==> src/rtl/vc_weighted_arbiter.sv <==
// vc_weighted_arbiter
// -------------------
// Weighted round-robin scheduler sharing one transaction-layer output path
// between NUM_REQ virtual-channel FIFOs. It arbitrates only while `active`
// is high. Once a VC is granted, its FIFO head is popped in a burst of up to
// weight[vc] words. A SELECT cycle separates consecutive grants.
//
// Handshake: a word leaves VC i on a cycle where fifo_pop[i]=1. fifo_pop is
// only raised when fifo_empty[i]=0, so pop acts as "ready" against the FIFO's
// implicit "valid" (~fifo_empty). out_valid has no ready. The destination
// throttles the arbiter through dest_almost_full, which holds off further
// pops.
//
// Optional build macro: VC_ARB_GRANT_COUNT_EN adds per-VC saturating 8-bit
// pop counters on grant_count.
//
// Ports:
//   clk, reset        rising-edge clock, synchronous active-high reset
//   init              one-cycle pulse: latch weight_cfg, restart arbitration
//   active            arbitration enable from the link state machine
//   weight_cfg        per-VC burst weights, VC i at [i*WEIGHT_W +: WEIGHT_W]
//   fifo_empty        per-VC empty flags
//   fifo_data         show-ahead head words, VC i at [i*DATA_W +: DATA_W]
//   fifo_pop          one-hot combinational pop strobe
//   dest_almost_full  destination backpressure
//   out_valid/out_data/out_vc  registered popped word and its source VC
//   busy              high while a burst is being served
//   grant_count       (VC_ARB_GRANT_COUNT_EN only) per-VC pop counters
module vc_weighted_arbiter #(
  parameter int NUM_REQ  = 4,
  parameter int DATA_W   = 6,
  parameter int WEIGHT_W = 3,
  parameter int ID_W     = 2
) (
  input  logic                         clk,
  input  logic                         reset,
  input  logic                         init,
  input  logic                         active,
  input  logic [NUM_REQ*WEIGHT_W-1:0]  weight_cfg,
  input  logic [NUM_REQ-1:0]           fifo_empty,
  input  logic [NUM_REQ*DATA_W-1:0]    fifo_data,
  output logic [NUM_REQ-1:0]           fifo_pop,
  input  logic                         dest_almost_full,
  output logic                         out_valid,
  output logic [DATA_W-1:0]            out_data,
  output logic [ID_W-1:0]              out_vc,
  output logic                         busy
`ifdef VC_ARB_GRANT_COUNT_EN
  ,
  output logic [NUM_REQ*8-1:0]         grant_count
`endif
);

  typedef enum logic [1:0] {
    ST_IDLE   = 2'd0,
    ST_SELECT = 2'd1,
    ST_BURST  = 2'd2
  } state_t;

  // state_q is the FSM state that checkers bind to.
  state_t              state_q;
  state_t              state_d;

  logic [WEIGHT_W-1:0] weight_q [NUM_REQ];
  logic [WEIGHT_W-1:0] cfg_w    [NUM_REQ];
  logic [DATA_W-1:0]   head_w   [NUM_REQ];
  logic [ID_W-1:0]     ptr_q;
  logic [ID_W-1:0]     grant_q;
  logic [WEIGHT_W-1:0] credit_q;
  logic [ID_W-1:0]     sel_id;
  logic                sel_found;
  logic                pop_ok;

  for (genvar gi = 0; gi < NUM_REQ; gi++) begin : g_unpack
    assign cfg_w[gi]  = weight_cfg[gi*WEIGHT_W +: WEIGHT_W];
    assign head_w[gi] = fifo_data[gi*DATA_W +: DATA_W];
  end

  // Round-robin search starting just after the last grant. A zero weight
  // masks a VC. The offset ordering makes ptr+1 the highest priority.
  always_comb begin
    sel_found = 1'b0;
    sel_id    = '0;
    for (int k = 1; k <= NUM_REQ; k++) begin
      if (!sel_found
          && !fifo_empty[ID_W'((int'(ptr_q) + k) % NUM_REQ)]
          && weight_q[ID_W'((int'(ptr_q) + k) % NUM_REQ)] != '0) begin
        sel_found = 1'b1;
        sel_id    = ID_W'((int'(ptr_q) + k) % NUM_REQ);
      end
    end
  end

  // reset and init also gate the pop so nothing leaves the FIFO in the
  // cycle the arbiter is being restarted.
  assign pop_ok = (state_q == ST_BURST) && active && !init && !reset
                  && !fifo_empty[grant_q] && !dest_almost_full
                  && (credit_q != '0);

  // State register
  always_ff @(posedge clk) begin
    if (reset) begin
      state_q <= ST_IDLE;
    end else begin
      state_q <= state_d;
    end
  end

  // Next-state logic
  always_comb begin
    state_d = state_q;
    case (state_q)
      ST_IDLE: begin
        if (active) state_d = ST_SELECT;
      end
      ST_SELECT: begin
        if (!active)        state_d = ST_IDLE;
        else if (sel_found) state_d = ST_BURST;
      end
      ST_BURST: begin
        // An empty FIFO ends the burst even while the destination stalls.
        if (!active)                                   state_d = ST_IDLE;
        else if (fifo_empty[grant_q])                  state_d = ST_SELECT;
        else if (credit_q == '0)                       state_d = ST_SELECT;
        else if (pop_ok && credit_q == WEIGHT_W'(1))   state_d = ST_SELECT;
      end
      default: state_d = ST_IDLE;
    endcase
    if (init) state_d = ST_IDLE;
  end

  // Outputs
  always_comb begin
    fifo_pop = '0;
    if (pop_ok) fifo_pop[grant_q] = 1'b1;
    busy = (state_q == ST_BURST);
  end

  // Datapath: weights, round-robin pointer, burst credit, output register
  always_ff @(posedge clk) begin
    if (reset) begin
      for (int i = 0; i < NUM_REQ; i++) weight_q[i] <= WEIGHT_W'(1);
      ptr_q     <= ID_W'(NUM_REQ - 1);
      grant_q   <= '0;
      credit_q  <= '0;
      out_valid <= 1'b0;
      out_data  <= '0;
      out_vc    <= '0;
    end else if (init) begin
      for (int i = 0; i < NUM_REQ; i++) weight_q[i] <= cfg_w[i];
      ptr_q     <= ID_W'(NUM_REQ - 1);
      credit_q  <= '0;
      out_valid <= 1'b0;
    end else begin
      out_valid <= pop_ok;
      if (pop_ok) begin
        out_data <= head_w[grant_q];
        out_vc   <= grant_q;
        credit_q <= credit_q - WEIGHT_W'(1);
      end
      if (state_q == ST_SELECT && active && sel_found) begin
        grant_q  <= sel_id;
        ptr_q    <= sel_id;
        credit_q <= weight_q[sel_id];
      end
      // Dropping out of the link-active state abandons the burst.
      if (state_q == ST_BURST && !active) credit_q <= '0;
    end
  end

`ifdef VC_ARB_GRANT_COUNT_EN
  logic [7:0] cnt_q [NUM_REQ];

  always_ff @(posedge clk) begin
    if (reset || init) begin
      for (int i = 0; i < NUM_REQ; i++) cnt_q[i] <= '0;
    end else begin
      for (int i = 0; i < NUM_REQ; i++) begin
        if (fifo_pop[i] && cnt_q[i] != 8'hFF) cnt_q[i] <= cnt_q[i] + 8'd1;
      end
    end
  end

  for (genvar gc = 0; gc < NUM_REQ; gc++) begin : g_cnt
    assign grant_count[gc*8 +: 8] = cnt_q[gc];
  end
`endif

endmodule

==> config.mk <==
export PLATFORM = asap7
export DESIGN_NAME = vc_weighted_arbiter
export DESIGN_NICKNAME = d
export VERILOG_FILES = /design/src/rtl/vc_weighted_arbiter.sv
export SDC_FILE = /design/constraint.sdc
export NUM_CORES = 1
export LEC_CHECK = 0
export ABC_CLOCK_PERIOD_IN_PS = 470
export BUFFER_PORTS_ARGS = -buffer_cell BUFx2_ASAP7_75t_R
export CORE_MARGIN = 1
export CORE_UTILIZATION = 40
export CORNER = WC
export CTS_CLUSTER_DIAMETER = 40
export DETAILED_ROUTE_END_ITERATION = 8
export MAX_ROUTING_LAYER = M5
export PLACE_DENSITY = 0.63
export SYNTH_ARGS = -nofsm -noshare
export SYNTH_HDL_FRONTEND = slang
export SYNTH_SLANG_ARGS = --single-unit
==> constraint.sdc <==
# times in ps, capacitances in fF
create_clock -name clk -period 470 [get_ports clk]
set_input_delay 23.5 -clock clk [delete_from_list [all_inputs] [get_ports clk]]
set_output_delay 23.5 -clock clk [all_outputs]
set_load 1 [all_outputs]
==> reports/summary.txt, run 1 <==
Status = finished with violations
Violated checks = setup timing
Hold Path Depth = 3
Storage cell area = 9.346 um^2
Clock slew at reported path FFs = 49 ps
F_max = 1983 MHz
Wire length on M2 = 298 um
Final period util = 1.073
Arrival time of the worst setup path = 578 ps
Peak VDD IR = 0.9445 mV
Largest cells by area after synthesis = DFFHQNx1 (27%), OA211x2 (10%), NAND2x1 (9.3%)
Synth warn = 1
Starting Density = 0.4077
Worst Path Required = 544 ps
Final Wtd Congestion = 0.5846
Synthesized Nets = 341
DP Area = 41.25 um^2
DR WL M3 = 340 um
Crit path capture type = flop
Setup-failing EPs final = 9
Multi-input logic area = 20.46 um^2
Crit Path Category = flop to flop
Relative max-transition margin = 0.4770
Post-route ant nets = 0
Die Y-Extent = 11.32 um
Post-route DRC violation count = 0
Critical R2R Launch = ptr_q[0]$_SDFFE_PP1P_
Routed Wire Length = 735 um
CTS tree = done
First-pass GRT wire length = 1204 um
Compound-Gate Fraction of Synth Area = 0.2945
Max Cap Violations = 0
Via Count = 2914
RSZ-0062 raised after global routing = yes
Area grow syn2layout = 28.02%
DR iter-0 viols = 78
Clock Skew = 8.156 ps
P_leak = 0.5919 uW
Mapped Cells = 296
Setup ws final = -34.38 ps
Synth Flop Type = DFFHQNx1
GRT overflow = 0
Layout Utilization = 0.5219
Routed wire per std cell = 1.594 um
Post-route cell area = 44.50 um^2
Largest family of logic cells by synthesized area = compound AO/OA/AOI/OAI gates
Hold crit path type = primary input to flop
Wire length on M4 = 52 um
Crit start category = flop
Most instantiated library cell after synthesis = INVx1
CTS root buf = BUFx2
Row Count = 34
Largest net degree at the start of global routing = 28
Clock Latency Late Sink = 77 ps
Ports = 59
Post-synthesis register bit count = 32
P per Cell Area = 3219 mW/mm^2
Asr flop ratio synth = 0
Nets = 437
Hold Path End = weight_q[3][0]$_SDFFCE_PN1P_
Crit path max fanout = 7
Clock Sinks = 32
Hold path start = weight_cfg[9]
Simple logic cell fraction of the synthesized area = 0.2798
Worst-case reg-to-reg path depth = 9
First-pass detailed-route iteration total = 3
Detailed placement HPWL = 587.3 um
Xor/xnor share of the synthesized area = 0.009228
Cell Area, Synth = 34.76 um^2
Filler cell count in the final layout = 492
Post-DR vias/cell = 6.321
Cell accounting for the most synthesized area = DFFHQNx1
Most frequent cells after synthesis = INVx1 (41), NAND2x1 (37), DFFHQNx1 (32), OA211x2 (31), BUFx2 (26)
Die Width = 11.32 um
# port buffers = 58
Final max-slew violation count = 0
Die area = 128.2 um^2
Reg2Reg Setup Slack = -34 ps
Top cell type's share of synthesized area = 0.2685
Antenna diodes = 0
FF-to-FF End = credit_q[1]$_SDFFE_PP0P_
Tmin final = 504.4 ps
Clock buffer depth = 2
Final Hold Vio Count = 0
CTS buffer count = 5
Synth cell types = 33
Synth Area per Inst = 0.1174 um^2
# H-tree levels = 2
Worst Setup SP = ptr_q[0]$_SDFFE_PP1P_
Core Area = 85.26 um^2
Post-synthesis sequential area ratio = 0.2685
Vias in the first global route = 2746
Slew @ Worst Pin = 167.4 ps
GRT Overall Usage = 0.09501
Post-synthesis adder-cell area fraction = 0
Ratio of cells with drive above 1 in the final layout = 0.5496
## metrics by stage
stage | power, uW | setup TNS [ps] | cells | worst slack, ps | hold slack [ps]
4_1_cts | 142.8 | -273.3 | 456 | -47.57 | 5.856
3_3_place_gp | 102.7 | -309.3 | 428 | -48.70 | 58.57
6_report | 143.3 | -208.7 | 461 | -34.38 | 7.123
3_5_place_dp | 102.9 | -312.2 | 428 | -47.29 | 60.44
5_1_grt | 147.7 | -379.0 | 461 | -46.30 | 3.382
2_1_floorplan | 93.73 | -43.77 | 296 | -11.95 | 26.79
## area by class of cell
| cell class | count | area share |
|---|---|---|
| timing repair buffer | 127 | 0.2244 |
| multi-input combinational | 182 | 0.4597 |
| sequential | 32 | 0.2100 |
| clock buffer | 7 | 0.01442 |
| inverter | 44 | 0.04522 |
| tap | 68 | 0.04456 |
| clock inverter | 1 | 0.001638 |
## placed cells by master (no fill, tap or decap), types with 5 or more instances in the layout
master and instances:
BUFx6f 8, AOI21x1 5, OAI21x1 8, BUFx2 115, DFFHQNx1 31, AO21x1 11, OR2x2 11, NOR2x1 6
NAND2x1 37, AND3x1 10, AND2x2 9, OR4x1 7, AOI211x1 5, AND4x1 5, BUFx3 10, INVx1 40
OA211x2 31
## repair_timing
action,in CTS,in global routing
gates cloned,1,0
resized for setup,15,9
setup buffers,7,5
pin swaps,17,22
endpoints found under the hold margin,14,0
endpoints found under the setup margin,14,16
hold buffers,12,0
## worst max-delay path, stage by stage (launching register included)
cell,delay [ps]
DFFHQNx1,99
BUFx3,45
AND2x4,32
AO211x2,35
AO22x2,40
AO33x2,63
OA21x2,57
BUFx6f,41
OA211x2,51
OA31x2,38
## state kept, by name, indices dropped and copies added, names as in the netlist, named ones only
| register | cells |
|---|---|
| credit_q | 3 |
| grant_q | 2 |
| out_data | 6 |
| out_valid | 1 |
| out_vc | 2 |
| ptr_q | 2 |
| state_q | 2 |
| weight_q | 12 |
## power by group
group	internal [uW]	switching, uW	total (uW)
Sequential	65.0	2.33	67.4
Combinational	19.8	16.2	36.4
Clock	17.8	21.7	39.4
## kinds of logic after synthesis
| kind of cell | count (synthesis) |
|---|---|
| compound gates | 78 |
| xor+xnor | 2 |
| buf+inv | 82 |
| flops | 32 |
| simple gates | 102 |
## metal layers
layer	up-vias	share of wire	GRT usage
M5	0	0.059	0.02565
M3	151	0.46	0.1436
M1	1186	-	-
M2	1532	0.41	0.1678
M6	0	0	-
M7	-	0	-
M4	45	0.071	0.01863
## worst max path at each step
stage          cells after the start                       end
2_1_floorplan                      9  credit_q[2]$_SDFFE_PP0P_
3_5_place_dp                      10  credit_q[0]$_SDFFE_PP0P_
3_3_place_gp                      10  credit_q[0]$_SDFFE_PP0P_
6_report                           9  credit_q[1]$_SDFFE_PP0P_
5_1_grt                            9  credit_q[2]$_SDFFE_PP0P_
4_1_cts                            9  credit_q[0]$_SDFFE_PP0P_
No activity file was read; power rests on OpenSTA's default activity.
==> run 2, diff against run 1 <==
--- a/config.mk
+++ b/config.mk
@@ -5,6 +5,7 @@
 export SDC_FILE = /design/constraint.sdc
 export NUM_CORES = 1
 export LEC_CHECK = 0
+export ABC_AREA = 1
 export ABC_CLOCK_PERIOD_IN_PS = 470
 export BUFFER_PORTS_ARGS = -buffer_cell BUFx2_ASAP7_75t_R
 export CORE_MARGIN = 1
@@ -13,7 +14,7 @@
 export CTS_CLUSTER_DIAMETER = 40
 export DETAILED_ROUTE_END_ITERATION = 8
 export MAX_ROUTING_LAYER = M5
-export PLACE_DENSITY = 0.63
+export PLACE_DENSITY = 0.64
 export SYNTH_ARGS = -nofsm -noshare
 export SYNTH_HDL_FRONTEND = slang
 export SYNTH_SLANG_ARGS = --single-unit
==> run 2 against run 1 <==
The run still ends with setup timing unresolved. Via count fell by 3.3%. Global-route usage up 0.41 points. Worst setup slack worse by 16 ps. Combinational power increased by 9.3%. Maximum frequency down 3.1%. Total power is 1.0% lower. Synthesized cell count decreased by 5.1%. Sequential cell count unchanged. Sequential share of layout area decreased by 0.70 points. Sequential power down 2%. First-iteration DRC count decreased by 28%. Critical path type unchanged. Largest power group unchanged.
==> reports/summary.txt, run 2 <==
Clock buffer depth = 2
Leading cell type in the layout, fill and taps excluded = BUFx2
Post-synthesis sequential area ratio = 0.2841
Status = finished with violations
Switching Share = 0.3002
Detailed placement HPWL = 601.6 um
Ports = 59
Max FFs per register = 12
GRT M4 Usage = 0.02102
Top cell type's share of synthesized area = 0.2841
Hold Path End = out_vc[0]$_SDFFE_PP0P_
Post-DR vias/cell = 5.761
Worst-case reg-to-reg path depth = 14
Core Area = 80.35 um^2
Setup ws final = -50.76 ps
Arrival time of the worst setup path = 575 ps
Final period util = 1.108
Cell Area, Synth = 32.85 um^2
Worst Path Required = 524 ps
Largest cells by area after synthesis = DFFHQNx1 (28%), NOR2x1 (8.0%), OAI21x1 (7.5%)
Busiest grt layer = M3
Final Hold Vio Count = 0
Clock Sinks = 32
Top Registers = weight_q x12, out_data x6, credit_q x3
Synth warn = 1
Slew @ Worst Pin = 122.3 ps
Ratio of cells with drive above 1 in the final layout = 0.4681
Synth cell types = 28
Total power = 141.8 uW
Post-route ant nets = 0
Die Y-Extent = 11.06 um
# H-tree levels = 2
FF-to-FF End = credit_q[1]$_SDFFE_PP0P_
Most flops, register = weight_q
Crit start category = flop
F_max = 1920 MHz
Setup TNS = -345.4 ps
Antenna diodes = 0
Worst Setup SP = ptr_q[0]$_SDFFE_PP1P_
Setup-failing EPs final = 9
Die Width = 11.06 um
Layout Utilization = 0.5719
Post-route cell area = 45.96 um^2
Critical R2R Launch = ptr_q[0]$_SDFFE_PP1P_
Relative max-transition margin = 0.6179
Synth Area per Inst = 0.1169 um^2
Synthesized Nets = 326
Most frequent cells in the layout = BUFx2 (145), INVx1 (45), DFFHQNx1 (32)
Global-route M2 utilization = 0.1580
Most frequent cells after synthesis = INVx1 (48), DFFHQNx1 (32), NOR2x1 (30), NAND2x1 (22), OAI21x1 (21)
M3 Use GR = 0.1608
P_leak = 0.6166 uW
Tmin final = 520.8 ps
Crit Path Category = flop to flop
Hold path start = reset
GRT Overall Usage = 0.09911
Post-synthesis register bit count = 32
CTS tree = done
Starting Density = 0.4088
Flop pwr share = 0.467
Filler cell count in the final layout = 462
RSZ-0062 raised after global routing = yes
Post-route DRC violation count = 0
Internal power = 98.59 uW
P per Cell Area = 3085 mW/mm^2
DR iter-0 viols = 56
First-pass GRT wire length = 1204 um
Hold Path Depth = 4
Synth Flop Type = DFFHQNx1
Row Count = 33
Max Cap Violations = 0
DP Area = 42.01 um^2
Nets = 468
Power share of the clock group = 0.252
Final Wtd Congestion = 0.6213
Logic pwr share = 0.281
Clock Skew = 8.452 ps
CTS root buf = BUFx2
Most instantiated library cell after synthesis = INVx1
Vias in the first global route = 2876
Area grow syn2layout = 39.90%
Hold crit path type = primary input to flop
Mapped Cells = 281
Routed wire per std cell = 1.489 um
Routed Wire Length = 728 um
Crit path max fanout = 9
GRT overflow = 0
First-pass detailed-route iteration total = 3
Clock slew at reported path FFs = 47 ps
Die area = 122.4 um^2
Switching pwr = 42.56 uW
Final max-slew violation count = 0
Violated checks = setup timing
Asr flop ratio synth = 0
Largest net degree at the start of global routing = 15
Cell accounting for the most synthesized area = DFFHQNx1
Reg2Reg Setup Slack = -51 ps
Crit path capture type = flop
Clock Latency Late Sink = 76 ps
Peak VDD IR = 1.030 mV
Via Count = 2817
# port buffers = 58
CTS buffer count = 5
[run 2: cell types whose count changed after synthesis, moves of 7 or more]
cell     before  now
INVx1        41   48
NAND2x1      37   22
NOR2x1        7   30
BUFx3         7    0
OAI21x1       8   21
AOI21x1       5   17
OA211x2      31    8
BUFx2        26   12
AO22x1        2   14
OR2x2        11    1
[run 2: stage by stage]
step | hold WS, ps | instances | setup slack, ps
6_report | 6.036 | 489 | -50.76
5_1_grt | 2.925 | 489 | -70.64
4_1_cts | 0.05124 | 485 | -46.79
3_5_place_dp | 51.73 | 446 | -49.70
3_3_place_gp | 51.33 | 446 | -38.37
2_1_floorplan | 14.82 | 281 | -19.45
[run 2: worst max-delay path by stage]
stage,endpoint,slack [ps]
2_1_floorplan,credit_q[2]$_SDFFE_PP0P_,-19
3_3_place_gp,credit_q[0]$_SDFFE_PP0P_,-38
3_5_place_dp,credit_q[0]$_SDFFE_PP0P_,-50
4_1_cts,credit_q[0]$_SDFFE_PP0P_,-47
5_1_grt,credit_q[1]$_SDFFE_PP0P_,-71
6_report,credit_q[1]$_SDFFE_PP0P_,-51
[run 2: final cells by class]
cell class / count / area [um^2] / area share
Multi-Input combinational cell: 183 / 20.14 / 0.4381
Sequential cell: 32 / 9.331 / 0.2030
Tap cell: 66 / 1.925 / 0.04188
Inverter: 52 / 2.566 / 0.05584
Timing Repair Buffer: 149 / 11.40 / 0.2481
Clock buffer: 7 / 0.5978 / 0.01301
[run 2: power groups by stage]
stage               combinational (uW)  sequential (uW)  clock [uW]
finish                            39.8             66.2        35.7
global route                      41.9             66.4        38.3
CTS                               39.6             66.3        36.1
detailed placement                36.1             69.0           0
global placement                  35.8             68.9           0
floorplan                         22.3             69.5           0
[run 2: per-layer routing]
layer	part of all wire	routed length (um)	vias to the layer above
M7	0	0	-
M6	0	0	0
M5	0.049	36	0
M4	0.049	36	37
M3	0.49	356	119
M2	0.41	298	1459
M1	-	-	1202
[run 2: cells by family (layout without fill, tap and decap cells)]
logic type                after synthesis  count (layout)  synth area share
buffers and inverters                  66             208            0.1141
xor gates and xnor gates                3               3           0.01465
AOI/OAI and AO/OA                      81              81            0.2858
and+or+nand+nor                        99              99            0.3014
DFF                                    32              32            0.2841
[run 2: timing repair]
action,in CTS,in global routing
endpoints found under the hold margin,14,2
hold buffers,24,2
setup endpoints to repair,13,14
pin swaps,4,4
gates resized for setup,11,7
setup buffers,8,2
gates cloned,0,0
[run 2: critical path, stage by stage, from the launching register on]
cell      delay, ps
DFFHQNx1         88
BUFx6f           46
INVx11           19
NOR2x2           16
OAI21x1          22
NAND2x2          27
NAND2x2          22
NAND2x1          21
AOI21x1          42
NOR2x2           29
AOI21x1          66
NOR2x1           39
NOR2x1           24
AOI21x1          19
AOI21x1          18
